## src/rtl/param_scheduler.sv

```systemverilog
// Parameter-slot scheduler: responds to the top-level controller state, scans a pending
// bitmap round-robin during GET_PARAM and retires converged slots in WRITE_BACK.
module param_scheduler #(
   parameter int N_PARAM  = 16,
   parameter int IDX_W    = 4,
   parameter int ITER_W   = 16,
   parameter int MAX_ITER = 1000
) (
   input  logic               clk,
   input  logic               rst_n,
   input  logic [2:0]         state,
   input  logic [N_PARAM-1:0] valid_mask,
   input  logic               ex_converged,
   output logic               is_find,
   output logic               is_finish,
   output logic [IDX_W-1:0]   param_idx,
   output logic [ITER_W-1:0]  iter_cnt,
   output logic [N_PARAM-1:0] pending
);

   localparam logic [2:0] ST_IDLE       = 3'b000;
   localparam logic [2:0] ST_GET_PARAM  = 3'b001;
   localparam logic [2:0] ST_GET_DATA   = 3'b010;
   localparam logic [2:0] ST_EX         = 3'b011;
   localparam logic [2:0] ST_WRITE_BACK = 3'b100;

   logic [N_PARAM-1:0] r_pending, w_pending;
   logic [IDX_W-1:0]   r_ptr,     w_ptr;
   logic [IDX_W-1:0]   r_idx,     w_idx;
   logic [ITER_W-1:0]  r_iter,    w_iter;
   logic               r_find,    w_find;
   logic               r_finish,  w_finish;

   logic [IDX_W-1:0]   w_ptr_inc;
   logic               w_wrap;
   logic [ITER_W-1:0]  w_iter_inc;
   logic               w_cap_hit;

   assign w_ptr_inc  = r_ptr + IDX_W'(1);
   assign w_wrap     = (r_ptr == IDX_W'(N_PARAM - 1));
   assign w_iter_inc = (r_iter == '1) ? r_iter : r_iter + ITER_W'(1);
   // Widened compare so a saturated counter can never alias onto MAX_ITER.
   assign w_cap_hit  = (({1'b0, r_iter} + (ITER_W+1)'(1)) == (ITER_W+1)'(MAX_ITER));

   always_comb begin
      w_pending = r_pending;
      w_ptr     = r_ptr;
      w_idx     = r_idx;
      w_iter    = r_iter;
      w_find    = r_find;
      w_finish  = r_finish;
      case (state)
         ST_IDLE: begin
            w_pending = valid_mask;
            w_ptr     = '0;
            w_iter    = '0;
            w_find    = 1'b0;
            w_finish  = 1'b0;
         end
         ST_GET_PARAM: begin
            // A found slot is held while the controller is still one cycle behind.
            if (!r_find) begin
               if (r_pending == '0) begin
                  w_finish = 1'b1;
               end else begin
                  if (r_pending[r_ptr]) begin
                     w_find = 1'b1;
                     w_idx  = r_ptr;
                  end
                  w_ptr = w_ptr_inc;
                  if (w_wrap) begin
                     w_iter = w_iter_inc;
                     if (w_cap_hit) w_finish = 1'b1;
                  end
               end
            end
         end
         ST_GET_DATA, ST_EX: begin
            w_find = 1'b0;
         end
         ST_WRITE_BACK: begin
            if (ex_converged) w_pending[r_idx] = 1'b0;
            w_find = 1'b0;
         end
         default: begin
         end
      endcase
   end

   always_ff @(posedge clk or negedge rst_n) begin
      if (!rst_n) begin
         r_pending <= '0;
         r_ptr     <= '0;
         r_idx     <= '0;
         r_iter    <= '0;
         r_find    <= 1'b0;
         r_finish  <= 1'b0;
      end else begin
         r_pending <= w_pending;
         r_ptr     <= w_ptr;
         r_idx     <= w_idx;
         r_iter    <= w_iter;
         r_find    <= w_find;
         r_finish  <= w_finish;
      end
   end

   assign is_find   = r_find;
   assign is_finish = r_finish;
   assign param_idx = r_idx;
   assign iter_cnt  = r_iter;
   assign pending   = r_pending;

endmodule

```

## config.mk

```make
export PLATFORM = asap7
export DESIGN_NAME = param_scheduler
export DESIGN_NICKNAME = d
export VERILOG_FILES = /design/src/rtl/param_scheduler.sv
export SDC_FILE = /design/constraint.sdc
export NUM_CORES = 1
export LEC_CHECK = 0
export BUFFER_PORTS_ARGS = -buffer_cell BUFx2_ASAP7_75t_R
export CORE_MARGIN = 1
export CORE_UTILIZATION = 60
export CORNER = BC
export CTS_BUF_LIST = BUFx4_ASAP7_75t_R BUFx8_ASAP7_75t_R
export DETAILED_ROUTE_END_ITERATION = 16
export HOLD_SLACK_MARGIN = 5.0
export PLACE_DENSITY = 0.87
export SLEW_MARGIN = 25
export SYNTH_ARGS = -nofsm -noshare
export SYNTH_HDL_FRONTEND = slang
export SYNTH_SLANG_ARGS = --single-unit
```

## constraint.sdc

```tcl
# times in ps, capacitances in fF
create_clock -name clk -period 368 [get_ports clk]
set_clock_uncertainty 5 [all_clocks]
set_input_delay 18.4 -clock clk [delete_from_list [all_inputs] [get_ports clk]]
set_output_delay 18.4 -clock clk [all_outputs]
set_load 5 [all_outputs]
```

## asap7_excerpts/config.mk

```make
# Some lines of asap7/config.mk
# The design's config.mk overrides what is set with ?=.
export DONT_USE_CELLS          = *x1p*_ASAP7* *xp*_ASAP7*
export DONT_USE_CELLS          += SDF* ICG*
export MIN_ROUTING_LAYER       ?= M2
export MIN_CLK_ROUTING_LAYER   ?= M4
export MAX_ROUTING_LAYER       ?= M7
```

## asap7_excerpts/tech.lef

```lef
# Some lines of asap7/lef/asap7_tech_1x_201209.lef
LAYER M2
  TYPE ROUTING ;
  DIRECTION HORIZONTAL ;
  WIDTH 0.018 ;
  PITCH 0.045 0.036 ;
END M2
LAYER M3
  TYPE ROUTING ;
  DIRECTION VERTICAL ;
  PITCH 0.036 ;
  WIDTH 0.018 ;
END M3
LAYER M4
  TYPE ROUTING ;
  DIRECTION HORIZONTAL ;
  PITCH 0.048 ;
  WIDTH 0.024 ;
END M4
LAYER M5
  TYPE ROUTING ;
  DIRECTION VERTICAL ;
  PITCH 0.048 ;
  WIDTH 0.024 ;
END M5
LAYER M6
  TYPE ROUTING ;
  DIRECTION HORIZONTAL ;
  PITCH 0.064 ;
  WIDTH 0.032 ;
END M6
LAYER M7
  TYPE ROUTING ;
  DIRECTION VERTICAL ;
  PITCH 0.064 ;
  WIDTH 0.032 ;
  TYPE ROUTING ;
  DIRECTION VERTICAL ;
END M7
# Some lines of asap7/lef/asap7sc7p5t_28_R_1x_220121a.lef
SITE asap7sc7p5t
  CLASS CORE ;
  SIZE 0.054 BY 0.270 ;
END asap7sc7p5t
```

## asap7_excerpts/setRC.tcl

```tcl
# Some lines of asap7/setRC.tcl
# Resistance in kohm and capacitance in fF, per um of wire. Final timing uses extracted values instead.
set_layer_rc -layer M2 -resistance 4.62311E-02 -capacitance 1.84542E-01
set_layer_rc -layer M3 -resistance 3.63251E-02 -capacitance 1.53955E-01
set_layer_rc -layer M4 -resistance 2.03083E-02 -capacitance 1.89434E-01
set_layer_rc -layer M5 -resistance 1.93005E-02 -capacitance 1.71593E-01
set_layer_rc -layer M6 -resistance 1.18619E-02 -capacitance 1.76146E-01
set_layer_rc -layer M7 -resistance 1.25311E-02 -capacitance 1.47030E-01
set_wire_rc -signal -resistance 3.23151E-02 -capacitance 1.73323E-01
set_wire_rc -clock -resistance 5.13971E-02 -capacitance 1.44549E-01
```

## asap7_excerpts/cells.lib

```liberty
/* An excerpt, not the whole library; the values are those that the flow read. It holds, for a
   selection of cell families, the type with the most instances after synthesis of run 1. Some cells
   of the worst setup path after synthesis of run 1 are included. Some of that path's arcs have
   their delay table, with only the index points near the path's slews and loads. Units and nominal
   conditions, the same in each file, are given once. Other cells, attributes and tables are
   omitted. */
/* asap7/lib/NLDM/asap7sc7p5t_AO_RVT_FF_nldm_211120.lib.gz */
library (asap7sc7p5t_AO_RVT_FF_nldm_211120) {
  delay_model : table_lookup;
  capacitive_load_unit (1,ff);
  leakage_power_unit : "1pW";
  time_unit : "1ps";
  voltage_unit : "1V";
  nom_temperature : 0;
  nom_voltage : 0.77;
  operating_conditions (PVT_0P77V_0C) {
    process : 1;
    temperature : 0;
    voltage : 0.77;
  }
  lu_table_template (delay_template_7x7_x1) {
    variable_1 : input_net_transition;
    variable_2 : total_output_net_capacitance;
  }
  cell (AO21x1_ASAP7_75t_R) {
    area : 0.08748;
    leakage_power () {
      value : 82.0151;
    }
    pin (Y) {
      direction : output;
      function : "(A1 * A2) + (B)";
      max_capacitance : 46.08;
    }
    pin (A1) {
      direction : input;
      capacitance : 0.620008;
      rise_capacitance : 0.620008;
      fall_capacitance : 0.611597;
    }
    pin (A2) {
      direction : input;
      capacitance : 0.634173;
      rise_capacitance : 0.634173;
      fall_capacitance : 0.634001;
    }
    pin (B) {
      direction : input;
      capacitance : 0.634463;
      rise_capacitance : 0.626818;
      fall_capacitance : 0.634463;
    }
  }
  cell (AOI21x1_ASAP7_75t_R) {
    area : 0.11664;
    pin (Y) {
      direction : output;
      function : "(!A1 * !B) + (!A2 * !B)";
      max_capacitance : 23.04;
      timing () {
        related_pin : "A2";
        timing_sense : negative_unate;
        timing_type : combinational;
        cell_rise (delay_template_7x7_x1) {
          index_1 ("10, 20, 40");
          index_2 ("0.36, 0.72");
          values ( \
            "7.76555, 8.77546", \
            "9.39493, 10.5845", \
            "11.7534, 13.1869" \
          );
        }
      }
    }
    pin (A1) {
      direction : input;
      capacitance : 1.23979;
      rise_capacitance : 1.22328;
      fall_capacitance : 1.23979;
    }
    pin (A2) {
      direction : input;
      capacitance : 1.08977;
      rise_capacitance : 1.08884;
      fall_capacitance : 1.08977;
    }
    pin (B) {
      direction : input;
      capacitance : 1.24162;
      rise_capacitance : 1.24162;
      fall_capacitance : 1.23913;
    }
  }
}
/* asap7/lib/NLDM/asap7sc7p5t_INVBUF_RVT_FF_nldm_220122.lib.gz */
library (asap7sc7p5t_INVBUF_RVT_FF_nldm_211120) {
  cell (INVx1_ASAP7_75t_R) {
    area : 0.04374;
    leakage_power () {
      value : 32.6162;
    }
    pin (Y) {
      direction : output;
      function : "!A";
      max_capacitance : 46.08;
    }
    pin (A) {
      direction : input;
      capacitance : 0.683716;
      rise_capacitance : 0.683678;
      fall_capacitance : 0.683716;
    }
  }
}
/* asap7/lib/NLDM/asap7sc7p5t_OA_RVT_FF_nldm_211120.lib.gz */
library (asap7sc7p5t_OA_RVT_FF_nldm_211120) {
  cell (OA21x2_ASAP7_75t_R) {
    area : 0.10206;
    leakage_power () {
      value : 118.393;
    }
    pin (Y) {
      direction : output;
      function : "(A1 * B) + (A2 * B)";
      max_capacitance : 92.16;
    }
    pin (A1) {
      direction : input;
      capacitance : 0.618357;
      rise_capacitance : 0.61012;
      fall_capacitance : 0.618357;
    }
    pin (A2) {
      direction : input;
      capacitance : 0.64849;
      rise_capacitance : 0.64849;
      fall_capacitance : 0.648421;
    }
    pin (B) {
      direction : input;
      capacitance : 0.636321;
      rise_capacitance : 0.636321;
      fall_capacitance : 0.629252;
    }
  }
}
/* asap7/lib/NLDM/asap7sc7p5t_SIMPLE_RVT_FF_nldm_211120.lib.gz */
library (asap7sc7p5t_SIMPLE_RVT_FF_nldm_250407) {
  lu_table_template (delay_template_7x7) {
    variable_1 : input_net_transition;
    variable_2 : total_output_net_capacitance;
  }
  cell (OR2x2_ASAP7_75t_R) {
    area : 0.08748;
    pin (Y) {
      direction : output;
      function : "(A) + (B)";
      max_capacitance : 92.16;
      timing () {
        related_pin : "B";
        timing_sense : positive_unate;
        timing_type : combinational;
        cell_fall (delay_template_7x7) {
          index_1 ("20, 40");
          index_2 ("2.88, 5.76");
          values ( \
            "23.1828, 27.2918", \
            "27.8826, 32.067" \
          );
        }
      }
    }
    pin (A) {
      direction : input;
      capacitance : 0.574119;
      rise_capacitance : 0.561511;
      fall_capacitance : 0.574119;
    }
    pin (B) {
      direction : input;
      capacitance : 0.572042;
      rise_capacitance : 0.572042;
      fall_capacitance : 0.571471;
    }
  }
  cell (OR3x1_ASAP7_75t_R) {
    area : 0.08748;
    pin (Y) {
      direction : output;
      function : "(A) + (B) + (C)";
      max_capacitance : 46.08;
      timing () {
        related_pin : "B";
        timing_sense : positive_unate;
        timing_type : combinational;
        cell_fall (delay_template_7x7) {
          index_1 ("5, 10, 20");
          index_2 ("2.88, 5.76");
          values ( \
            "26.0397, 33.4254", \
            "27.0857, 34.4821", \
            "29.2927, 36.6892" \
          );
        }
      }
      timing () {
        related_pin : "C";
        timing_sense : positive_unate;
        timing_type : combinational;
        cell_fall (delay_template_7x7) {
          index_1 ("10, 20, 40");
          index_2 ("0.72, 1.44");
          values ( \
            "20.6325, 23.1986", \
            "22.3352, 24.8895", \
            "24.8863, 27.5249" \
          );
        }
      }
    }
    pin (A) {
      direction : input;
      capacitance : 0.653695;
      rise_capacitance : 0.653695;
      fall_capacitance : 0.652467;
    }
    pin (B) {
      direction : input;
      capacitance : 0.613187;
      rise_capacitance : 0.60146;
      fall_capacitance : 0.613187;
    }
    pin (C) {
      direction : input;
      capacitance : 0.646268;
      rise_capacitance : 0.633163;
      fall_capacitance : 0.646268;
    }
  }
  cell (OR4x1_ASAP7_75t_R) {
    area : 0.10206;
    pin (Y) {
      direction : output;
      function : "(A) + (B) + (C) + (D)";
      max_capacitance : 46.08;
      timing () {
        related_pin : "D";
        timing_sense : positive_unate;
        timing_type : combinational;
        cell_fall (delay_template_7x7) {
          index_1 ("20, 40, 80");
          index_2 ("0.72, 1.44, 2.88");
          values ( \
            "27.7786, 30.6621, 35.3639", \
            "30.1552, 33.0999, 37.8695", \
            "33.5614, 36.5843, 41.473" \
          );
        }
      }
    }
    pin (A) {
      direction : input;
      capacitance : 0.65693;
      rise_capacitance : 0.65693;
      fall_capacitance : 0.65538;
    }
    pin (B) {
      direction : input;
      capacitance : 0.613645;
      rise_capacitance : 0.602144;
      fall_capacitance : 0.613645;
    }
    pin (C) {
      direction : input;
      capacitance : 0.612334;
      rise_capacitance : 0.599666;
      fall_capacitance : 0.612334;
    }
    pin (D) {
      direction : input;
      capacitance : 0.630443;
      rise_capacitance : 0.61667;
      fall_capacitance : 0.630443;
    }
  }
  cell (OR5x1_ASAP7_75t_R) {
    area : 0.11664;
    pin (Y) {
      direction : output;
      function : "(A) + (B) + (C) + (D) + (E)";
      max_capacitance : 46.08;
      timing () {
        related_pin : "A";
        timing_sense : positive_unate;
        timing_type : combinational;
        cell_fall (delay_template_7x7) {
          index_1 ("20, 40, 80");
          index_2 ("2.88, 5.76, 11.52");
          values ( \
            "36.6507, 45.1517, 59.8698", \
            "41.723, 50.2192, 64.9971", \
            "49.1674, 57.8134, 72.8704" \
          );
        }
      }
    }
    pin (A) {
      direction : input;
      capacitance : 0.56734;
      rise_capacitance : 0.56734;
      fall_capacitance : 0.565436;
    }
    pin (B) {
      direction : input;
      capacitance : 0.522478;
      rise_capacitance : 0.511084;
      fall_capacitance : 0.522478;
    }
    pin (C) {
      direction : input;
      capacitance : 0.520474;
      rise_capacitance : 0.508527;
      fall_capacitance : 0.520474;
    }
    pin (D) {
      direction : input;
      capacitance : 0.52088;
      rise_capacitance : 0.508005;
      fall_capacitance : 0.52088;
    }
    pin (E) {
      direction : input;
      capacitance : 0.561649;
      rise_capacitance : 0.547954;
      fall_capacitance : 0.561649;
    }
  }
}
/* asap7/lib/NLDM/asap7sc7p5t_SEQ_RVT_FF_nldm_220123.lib */
library (asap7sc7p5t_SEQ_RVT_FF_nldm_220123) {
  lu_table_template (delay_template_7x7) {
    variable_1 : input_net_transition;
    variable_2 : total_output_net_capacitance;
  }
  cell (DFFASRHQNx1_ASAP7_75t_R) {
    area : 0.37908;
    leakage_power () {
      value : 190.671;
    }
    pin (QN) {
      direction : output;
      function : "IQN";
      max_capacitance : 46.08;
      timing () {
        related_pin : "CLK";
        timing_sense : non_unate;
        timing_type : rising_edge;
        cell_fall (delay_template_7x7) {
          index_1 ("5, 10, 20");
          index_2 ("2.88, 5.76, 11.52");
          values ( \
            "46.7566, 56.3899, 71.9257", \
            "48.2945, 57.9249, 73.4601", \
            "51.0991, 60.73, 76.2625" \
          );
        }
      }
    }
    pin (CLK) {
      direction : input;
      capacitance : 0.503152;
      rise_capacitance : 0.503152;
      fall_capacitance : 0.502958;
    }
    pin (D) {
      direction : input;
      capacitance : 0.623429;
      rise_capacitance : 0.623429;
      fall_capacitance : 0.620511;
    }
    pin (RESETN) {
      direction : input;
      capacitance : 0.802909;
      rise_capacitance : 0.802909;
      fall_capacitance : 0.800303;
    }
    pin (SETN) {
      direction : input;
      capacitance : 1.16446;
      rise_capacitance : 1.16211;
      fall_capacitance : 1.16446;
    }
    ff (IQN,IQNN) {
      clear : "!SETN";
      clocked_on : "CLK";
      next_state : "!D";
      preset : "!RESETN";
    }
  }
}
```

=== The excerpt's cells in the synthesized netlist of run 1 ===
{| class="wikitable"
|+ Instances and area
! cell type !! count !! area (µm²)
|-
| INVx1 || 48 || 2.100
|-
| DFFASRHQNx1 || 42 || 15.921
|-
| AO21x1 || 32 || 2.799
|-
| OA21x2 || 25 || 2.552
|-
| OR3x1 || 17 || 1.487
|-
| AOI21x1 || 8 || 0.933
|-
| OR4x1 || 7 || 0.714
|-
| OR2x2 || 7 || 0.612
|-
| OR5x1 || 1 || 0.117
|-
| other types (22) || 109 || 11.270
|-
| total || 296 || 38.506
|}

=== Cell delays on the worst setup path before layout of run 1 ===
Ideal clock, no wire load.

* Path kind: register to register
* Clock arrival at the launching flip-flop: 0.0 ps

{| class="wikitable"
|+ Arc by arc
! cell type !! pins !! edges !! input transition (ps) !! load (fF) !! cell delay (ps)
|-
| DFFASRHQNx1 || CLK to QN || rise to fall || 0.0 || 3.74 || 48.1
|-
| OR5x1 || A to Y || fall to fall || 30.9 || 4.61 || 44.5
|-
| OR2x2 || B to Y || fall to fall || 31.0 || 4.78 || 28.5
|-
| OR3x1 || B to Y || fall to fall || 16.6 || 3.52 || 30.2
|-
| OR4x1 || D to Y || fall to fall || 22.3 || 1.28 || 30.3
|-
| OR3x1 || C to Y || fall to fall || 13.2 || 1.09 || 22.5
|-
| AOI21x1 || A2 to Y || fall to rise || 10.8 || 0.62 || 8.6
|}

* Arrival: 212.8 ps
* Data required time: 347.9 ps
* Setup slack: 135.1 ps

==> results_dict.tcl, run 1 <==
set metrics [dict create \
    status "finished, final reports clean" \
    drt_iter0_drc 57 \
    tritoncts "built" \
    cts_buffers 5 \
    cts_max_level 2 \
    setup_viol 0 \
    clk-insertion-delay-late_ps 43 \
    tightest_slew_ps 134 \
    portBuffers 59 \
    yosysTopAreaCellShare_pct 41.3 \
    cts_setup_buffers 0 \
    die_w_um 10.0 \
    peakVddDrop_v 0.00354 \
    cts.reportedPaths.clkPinSlew_ps 20 \
    crit_top_cell "OR3x1" \
    synth-seq-area-share_pct 41.3 \
    r2r-start "iter_cnt[0]$_DFFE_PN0P_" \
    io_pins 60 \
    max-slew-margin-rel_pct 58.2 \
    crit_arrival_ps 274 \
    synth_seq_cells 42 \
    post-route-drc-count 0 \
    cp-startpoint "iter_cnt[0]$_DFFE_PN0P_" \
    final-seq-area_um2 15.9 \
    synth_warnings 1 \
    grt_max_degree 43 \
    critPathTopFamily "simple AND/OR/NAND/NOR gates" \
    power_frac_seq_pct 38.0 \
    critPathKind "reg2reg" \
    finalHoldViolations 0 \
    drive_above_1_share_pct 36.3 \
    overflow 0 \
    num_vias 3463 \
    worst_ep_required_time_ps 394 \
    synthFlopType "DFFASRHQNx1" \
    hpwl_um 636 \
    swShare_pct 44.0 \
    cp_max_fo 6 \
    fp-row-count 29 \
    die_h_um 10.0 \
    cp_slowest_cell "DFFASRHQNx1" \
    drt-m2-wl_um 282 \
    hp-class "in2async" \
    slew_violations 0 \
    cts-root-buf "BUFx4" \
    ys_types 31 \
    multiInputGateArea_um2 19.1 \
    clock-sinks 42 \
    wl_m4_um 124 \
    worstSetupEndpointType "register" \
    routed-wl-m3_um 448 \
    path_cells "OR5x1 > OR2x2 > OR3x1 > OR4x1 > OR3x1 > AOI21x1" \
    vias_per_cell 7.23 \
    grt_pass1_wl_um 1430 \
    synthArstFlopShare_pct 100 \
    syn_to_final_growth_pct 25.3 \
    holdWs_ps 3.83 \
    clockBufferDepth 2 \
    clock.fmax_ghz 4.02 \
    final.period_utilization_pct 67.6 \
    die-area_um2 100 \
    postRouteAntennaNets 0 \
    powerDensity_nw_per_um2 13000 \
    synth_top_area_cell "DFFASRHQNx1" \
    path_buf_inv 0 \
    first_pass_iters 4 \
    fin_nets 442 \
    grt_usage_pct 11.2 \
    internal-power_uw 351 \
    tns_ps 0 \
    grt_pass1_vias 3118 \
    netlist_top_cells_count "48 x INVx1, 42 x DFFASRHQNx1, 32 x AO21x1, 25 x OA21x2" \
    syn_inst 296 \
    netlist_area_um2 38.5 \
    post_drt_wl_per_cell_um 1.90 \
    rsz0062_at_grt "no" \
    slowest_delay_ps 55 \
    netSwitchingPower_uw 275 \
    diodes 0 \
    power.leakage_nw 23.0 \
    start_kind "register" \
    globalplace.congestion 0.616 \
    power_frac_clock_pct 16.5 \
    drt_wl_total_um 910 \
    design_area_um2 48.2 \
    synthTopCellsByArea "DFFASRHQNx1 41%, AO21x1 7.3%, OA21x2 6.6%" \
    p_comb_share_pct 45.5 \
    synth.most_common_cell "INVx1" \
    fin_crit_ps 249 \
    fill_cells 309 \
    cts_resized 0 \
    totalPowerFinal_uw 626 \
    core_um2 62.2 \
    dpl_cell_area_um2 45.0 \
    hold_buffers 34 \
    avgSynthCellArea_um2 0.130 \
    maxCapViolations 0 \
    initial_core_util_pct 62.0 \
]
## worst register-to-register path: cells and delay by family (launching register included)
kind	cells	stage delay [ps]
simple gates	5	168
flops	1	55
compound gates	1	9
## state kept, by name (all words and copies together) (netlist names)
register	flops
iter_cnt	16
is_find	1
param_idx	4
r_ptr	4
is_finish	1
pending	16
## worst paths after layout
kind | cells past startpoint | slack, ps | end
worst max-delay path | 6 | 119 | iter_cnt[13]$_DFFE_PN0P_
worst min-delay path | 2 | 4 | iter_cnt[9]$_DFFE_PN0P_
worst max register to register | 6 | 119 | iter_cnt[13]$_DFFE_PN0P_
worst min register to register | 1 | 40 | iter_cnt[6]$_DFFE_PN0P_
max in group asynchronous | 2 | 327 | pending[14]$_DFFE_PN0P_
min in group clk | 4 | 5 | pending[6]$_DFFE_PN0P_
## routing by layer
metal	global-route usage [%]	share of wire, %
M2	24.8	31
M7	0	0
M5	4.89	5.9
M6	0	0
M3	21.9	49
M4	3.27	14
## final cells by class
class | instances | share of cell area (%)
clock inverters | 1 | 0.151
inverters | 48 | 4.35
well taps | 58 | 3.51
tie cells | 42 | 3.81
flip-flops and latches | 42 | 33.0
multi-input cells | 188 | 39.6
repair buffers | 93 | 14.1
clock buffers | 7 | 1.48
## cells in the final DEF, fill, tap and decap left out, types with 2 or more instances in the layout
cell,instances
BUFx2,93
INVx1,48
DFFASRHQNx1,42
TIEHIx1,42
AO21x1,32
OA21x2,25
NAND2x1,17
OR3x1,17
AO32x1,16
OA211x2,10
NOR2x1,8
OAI21x1,8
AOI21x1,8
OR2x2,7
AND4x1,7
AND3x1,7
OR4x1,7
BUFx4,7
AND2x2,4
AND5x1,3
XNOR2x2,2
## through the flow
| stage | setup slack (ps) | std cells | util (%) |
|---|---|---|---|
| after floorplan | 135 | 337 | - |
| after global placement | 129 | 437 | 72.4 |
| after detailed placement | 123 | 437 | 72.4 |
| after CTS | 120 | 479 | 77.6 |
| after global routing | 112 | 479 | 77.6 |
| final | 119 | 479 | 77.6 |
## logic make-up after synthesis
logic type             Yosys count  share of synthesized area [%]
flip-flops                      42                           41.3
other                            1                          0.114
buffers and inverters           65                           8.86
XOR/XNOR                         2                          0.833
AND/OR/NAND/NOR                 81                           19.7
AO/OA/AOI/OAI                  105                           29.2
## power groups by stage
| stage | combinational, mW | clock, mW | sequential (mW) |
|---|---|---|---|
| 2_1_floorplan | 0.268 | 0 | 0.197 |
| 3_3_place_gp | 0.271 | 0 | 0.239 |
| 3_5_place_dp | 0.274 | 0 | 0.240 |
| 4_1_cts | 0.282 | 0.103 | 0.236 |
| 5_1_grt | 0.295 | 0.107 | 0.240 |
| 6_report | 0.285 | 0.103 | 0.238 |
No activity file was read; power rests on OpenSTA's default activity.
==> run 2, diff against run 1 <==
--- a/config.mk
+++ b/config.mk
@@ -7,12 +7,12 @@
 export LEC_CHECK = 0
 export BUFFER_PORTS_ARGS = -buffer_cell BUFx2_ASAP7_75t_R
 export CORE_MARGIN = 1
-export CORE_UTILIZATION = 60
+export CORE_UTILIZATION = 57
 export CORNER = BC
 export CTS_BUF_LIST = BUFx4_ASAP7_75t_R BUFx8_ASAP7_75t_R
 export DETAILED_ROUTE_END_ITERATION = 16
 export HOLD_SLACK_MARGIN = 5.0
-export PLACE_DENSITY = 0.87
+export PLACE_DENSITY = 0.83
 export SLEW_MARGIN = 25
 export SYNTH_ARGS = -nofsm -noshare
 export SYNTH_HDL_FRONTEND = slang
==> constraint.sdc (replaced) <==
# times in ps, capacitances in fF
create_clock -name clk -period 240 [get_ports clk]
set_clock_uncertainty 5 [all_clocks]
set_input_delay 12 -clock clk [delete_from_list [all_inputs] [get_ports clk]]
set_output_delay 12 -clock clk [all_outputs]
set_load 5 [all_outputs]
==> run 2 against run 1 <==
- power increased by 59%
- clock power rose by 48%
- sequential cell count is the same
- worst setup slack got worse by 110 ps
- non-clock buffer count is 37 higher
- first-iteration DRC count is 5.3% lower
- cell count increased by 8.1%
- clock-buffer cell count down 2
- critical path depth did not move
- maximum frequency grew 6.4%
- design area is 6.2% higher
- register-to-register slack worse by 110 ps
- largest cell class unchanged
==> results_dict.tcl, run 2 (same netlist as run 1, synthesis figures left out) <==
set metrics [dict create \
    first_pass_iters 4 \
    maxCapViolations 0 \
    portBuffers 59 \
    setup_ws_ps 6.39 \
    power.leakage_nw 25.8 \
    path_buf_inv 0 \
    cts_resized 0 \
    die-area_um2 104 \
    final.period_utilization_pct 97.3 \
    final_common_cell "BUFx2" \
    design_area_um2 51.2 \
    dp_slack_ps 6.50 \
    slew_violations 0 \
    finish.utilization_pct 77.6 \
    grt_max_degree 38 \
    tightest_slew_ps 119 \
    rrSetupSlack_ps 6 \
    fin_nets 479 \
    clockBufferDepth 2 \
    globalplace.congestion 0.616 \
    grt_usage_pct 11.2 \
    finalHoldViolations 0 \
    core_um2 66.0 \
    dpl_cell_area_um2 46.3 \
    hpwl_um 642 \
    critPathTopFamily "compound AO/OA/AOI/OAI gates" \
    post_drt_wl_per_cell_um 1.79 \
    cts_max_level 2 \
    totalPowerFinal_uw 997 \
    diodes 0 \
    initial_core_util_pct 58.3 \
    vias_per_cell 6.99 \
    num_vias 3621 \
    crit_arrival_ps 258 \
    clk-insertion-delay-late_ps 43 \
    peakVddDrop_v 0.00696 \
    drt_iter0_drc 54 \
    start_kind "register" \
    drt_wl_total_um 925 \
    cts_buffers 5 \
    cts-root-buf "BUFx4" \
    post-place-cells 453 \
    post-route-drc-count 0 \
    status "finished, final reports clean" \
    grt_pass1_vias 3228 \
    die_w_um 10.2 \
    clock-sinks 42 \
    cp_max_fo 12 \
    drive_above_1_share_pct 41.5 \
    slowest_delay_ps 57 \
    die_h_um 10.2 \
    tns_ps 0 \
    finalNonFillerCells 518 \
    rsz0062_at_grt "no" \
    io_pins 60 \
    fp-row-count 30 \
    path_cells "OR4x1 > OR4x2 > OAI21x1 > AO22x2 > AO21x1 > AO32x1" \
    worst_ep_required_time_ps 264 \
    hp-class "in2reg" \
    setup_viol 0 \
    max-slew-margin-rel_pct 62.8 \
    overflow 0 \
    cts.reportedPaths.clkPinSlew_ps 20 \
    tritoncts "built" \
    critPathKind "reg2reg" \
    fin_crit_ps 234 \
    fill_cells 338 \
    cp_slowest_cell "DFFASRHQNx1" \
    powerDensity_nw_per_um2 19400 \
    holdWs_ps 8.43 \
    grt_pass1_wl_um 1470 \
    mostFrequentLayoutCells "115 x BUFx2, 48 x INVx1, 42 x DFFASRHQNx1, 42 x TIEHIx1, 32 x AO21x1" \
    clock.fmax_ghz 4.28 \
    postRouteAntennaNets 0 \
    worstSetupEndpointType "register" \
    syn_to_final_growth_pct 33.1 \
]
run 2: tightest hold or removal path, stage by stage:
cell and delay [ps]:
BUFx2 10, BUFx2 17, NAND2x1 11, OAI21x1 6
AO32x1 13
run 2: per-layer routing:
layer / track usage, % / up-vias / routed length, um
M7: 0 / - / 0
M5: 3.42 / 0 / 47
M6: 0 / 0 / 0
M1: - / 1323 / -
M3: 23.3 / 330 / 460
M2: 25.3 / 1903 / 293
M4: 2.88 / 65 / 123
run 2: worst paths after layout:
kind / startpoint / end / cells past startpoint
max in group asynchronous: rst_n / is_find$_DFFE_PN0P_ / 6
worst min-delay path: state[1] / is_find$_DFFE_PN0P_ / 5
min in group asynchronous: rst_n / pending[13]$_DFFE_PN0P_ / 6
worst max-delay path: iter_cnt[11]$_DFFE_PN0P_ / iter_cnt[4]$_DFFE_PN0P_ / 6
worst min register to register: iter_cnt[6]$_DFFE_PN0P_ / iter_cnt[6]$_DFFE_PN0P_ / 1
worst max register to register: iter_cnt[11]$_DFFE_PN0P_ / iter_cnt[4]$_DFFE_PN0P_ / 6
run 2: where the power goes:
| part | total [mW] | switching [mW] | internal, mW |
|---|---|---|---|
| logic | 0.505 | 0.271 | 0.234 |
| clock network | 0.152 | 0.0948 | 0.0576 |
| registers | 0.340 | 0.0738 | 0.266 |
run 2: layout make-up:
class	instances	area (um2)	area share (%)
Multi-Input combinational cell	188	19.1	37.3
Timing Repair Buffer	130	9.75	19.0
Inverter	48	2.10	4.10
Clock buffer	5	0.510	0.996
Clock inverter	3	0.248	0.484
Sequential cell	42	15.9	31.1
Tap cell	60	1.75	3.41
Tie cell	42	1.84	3.58
run 2: timing repair:
action                     4_1_cts  5_1_grt
setup endpoints to repair        0        2
hold buffers                    56        0
hold endpoints to repair        59        0
setup buffers                    0        1
==> run 3, diff against run 2 <==
--- a/config.mk
+++ b/config.mk
@@ -12,7 +12,9 @@
 export CTS_BUF_LIST = BUFx4_ASAP7_75t_R BUFx8_ASAP7_75t_R
 export DETAILED_ROUTE_END_ITERATION = 16
 export HOLD_SLACK_MARGIN = 5.0
+export MAX_ROUTING_LAYER = M5
 export PLACE_DENSITY = 0.83
+export SKIP_LAST_GASP = 1
 export SLEW_MARGIN = 25
 export SYNTH_ARGS = -nofsm -noshare
 export SYNTH_HDL_FRONTEND = slang
==> run 3 against run 2 <==
- power shrank 0.33%
- wire length shrank 1.3%
- design area shrank 0.46%
- die area is the same
- clock-buffer cell count is the same
- largest cell class unchanged
- highest routed layer unchanged
==> results_dict.tcl, run 3 (same netlist as run 1, synthesis figures left out) <==
set metrics [dict create \
    status "finished, final reports clean" \
    crit_arrival_ps 262 \
    crit_top_cell "OR3x1" \
    postRouteAntennaNets 0 \
    cp-startpoint "iter_cnt[2]$_DFFE_PN0P_" \
    p_comb_share_pct 51.0 \
    maxCapViolations 0 \
    io_pins 60 \
    slew_violations 0 \
    cts_buffers 5 \
    core_um2 66.0 \
    multiInputGateArea_um2 19.1 \
    critPathKind "reg2reg" \
    cts-root-buf "BUFx4" \
    grt_max_degree 38 \
    grt_usage_pct 14.7 \
    die_w_um 10.2 \
    rrSetupSlack_ps 4 \
    fill_cells 340 \
    cp.depth 6 \
    worst-r2r-cell-count 6 \
    post-route-drc-count 0 \
    holdWs_ps 4.48 \
    vias_per_cell 6.80 \
    final-seq-area_um2 15.9 \
    worstSetupEndpointType "register" \
    cp_max_fo 5 \
    finalHoldViolations 0 \
    cts_max_level 2 \
    powerDensity_nw_per_um2 19500 \
    clock-sinks 42 \
    finalNonFillerCells 516 \
    die_h_um 10.2 \
    tritoncts "built" \
    portBuffers 59 \
    rsz0062_at_grt "no" \
    cts_resized 0 \
    mostFrequentLayoutCells "114 x BUFx2, 48 x INVx1, 42 x DFFASRHQNx1, 42 x TIEHIx1, 32 x AO21x1" \
    cts.reportedPaths.clkPinSlew_ps 20 \
    syn_to_final_growth_pct 32.5 \
    r2r-start "iter_cnt[2]$_DFFE_PN0P_" \
    grt_pass1_vias 3217 \
    first_pass_iters 4 \
    dpl_cell_area_um2 46.2 \
    overflow 0 \
    tightest_slew_ps 115 \
    internal-power_uw 555 \
    clk-insertion-delay-late_ps 43 \
    die-area_um2 104 \
    power_frac_clock_pct 15.2 \
    fin_crit_ps 236 \
    fp-row-count 30 \
    post_drt_wl_per_cell_um 1.77 \
    peakVddDrop_v 0.00529 \
    swShare_pct 44.1 \
    clock.fmax_ghz 4.23 \
    max-slew-margin-rel_pct 64.0 \
    dp_slack_ps 5.44 \
    critPathTopFamily "simple AND/OR/NAND/NOR gates" \
    globalplace.congestion 0.632 \
    slowest_delay_ps 48 \
    netSwitchingPower_uw 438 \
    path_cells "OR5x1 > OR2x2 > OR3x1 > OR4x1 > OR3x1 > AOI21x1" \
    hp-class "in2async" \
    design_area_um2 51.0 \
    hpwl_um 648 \
    final.period_utilization_pct 98.5 \
    drt_iter0_drc 70 \
    drive_above_1_share_pct 41.2 \
    worst_ep_required_time_ps 265 \
    setup_ws_ps 3.63 \
    drt_wl_total_um 913 \
    setup_viol 0 \
    diodes 0 \
    totalPowerFinal_uw 993 \
    power.leakage_nw 25.5 \
    initial_core_util_pct 58.3 \
    finish.utilization_pct 77.2 \
    power_frac_seq_pct 33.8 \
    num_vias 3511 \
    tns_ps 0 \
    path_buf_inv 0 \
    post-place-cells 452 \
    final_common_cell "BUFx2" \
    clockBufferDepth 2 \
    r2r-end "iter_cnt[13]$_DFFE_PN0P_" \
    cp_slowest_cell "DFFASRHQNx1" \
    crit_path_end "iter_cnt[13]$_DFFE_PN0P_" \
    fin_nets 477 \
    grt_pass1_wl_um 1480 \
    start_kind "register" \
]
[run 3: layer usage]
| metal | vias up | GRT usage [%] | wire length, um |
|---|---|---|---|
| M7 | - | - | 0 |
| M6 | 0 | - | 0 |
| M5 | 0 | 3.71 | 44 |
| M4 | 55 | 3.25 | 118 |
| M3 | 293 | 22.4 | 444 |
| M2 | 1844 | 25.8 | 306 |
| M1 | 1319 | - | - |
[run 3: worst min path at each step]
stage                     depth (start not counted)                      end  slack, ps          start
final                                             5  pending[10]$_DFFE_PN0P_          4          rst_n
after floorplan                                   0      is_find$_DFFE_PN0P_        -10          rst_n
after global placement                            2   pending[5]$_DFFE_PN0P_         22  valid_mask[5]
after CTS                                         5   pending[7]$_DFFE_PN0P_          5          rst_n
after global routing                              5   pending[7]$_DFFE_PN0P_          6          rst_n
after detailed placement                          2   pending[5]$_DFFE_PN0P_         22  valid_mask[5]
[run 3: power by group through the flow]
stage	Combinational, mW	Sequential (mW)	Clock [mW]
global route	0.523	0.340	0.158
floorplan	0.411	0.302	0
detailed placement	0.460	0.342	0
global placement	0.457	0.341	0
finish	0.506	0.336	0.151
CTS	0.500	0.336	0.150
[run 3: timing repair]
| item | in CTS | in global routing |
|---|---|---|
| hold endpoints to repair | 59 | 0 |
| hold buffers | 55 | 0 |
| setup buffers | 0 | 1 |
| setup endpoints to repair | 0 | 2 |
[run 3: cell type report]
type / instances / share of cell area [%]
tap: 60 / 3.43
tie: 42 / 3.60
clock buffer: 5 / 1.00
timing repair buffer: 128 / 18.7
multi-input combinational: 188 / 37.5
inverter: 48 / 4.12
clock inverter: 3 / 0.457
sequential: 42 / 31.2
[run 3: tightest hold or removal path: stages]
cell   delay (ps)
BUFx2          10
BUFx2          11
BUFx2          11
BUFx2          12
BUFx2          18
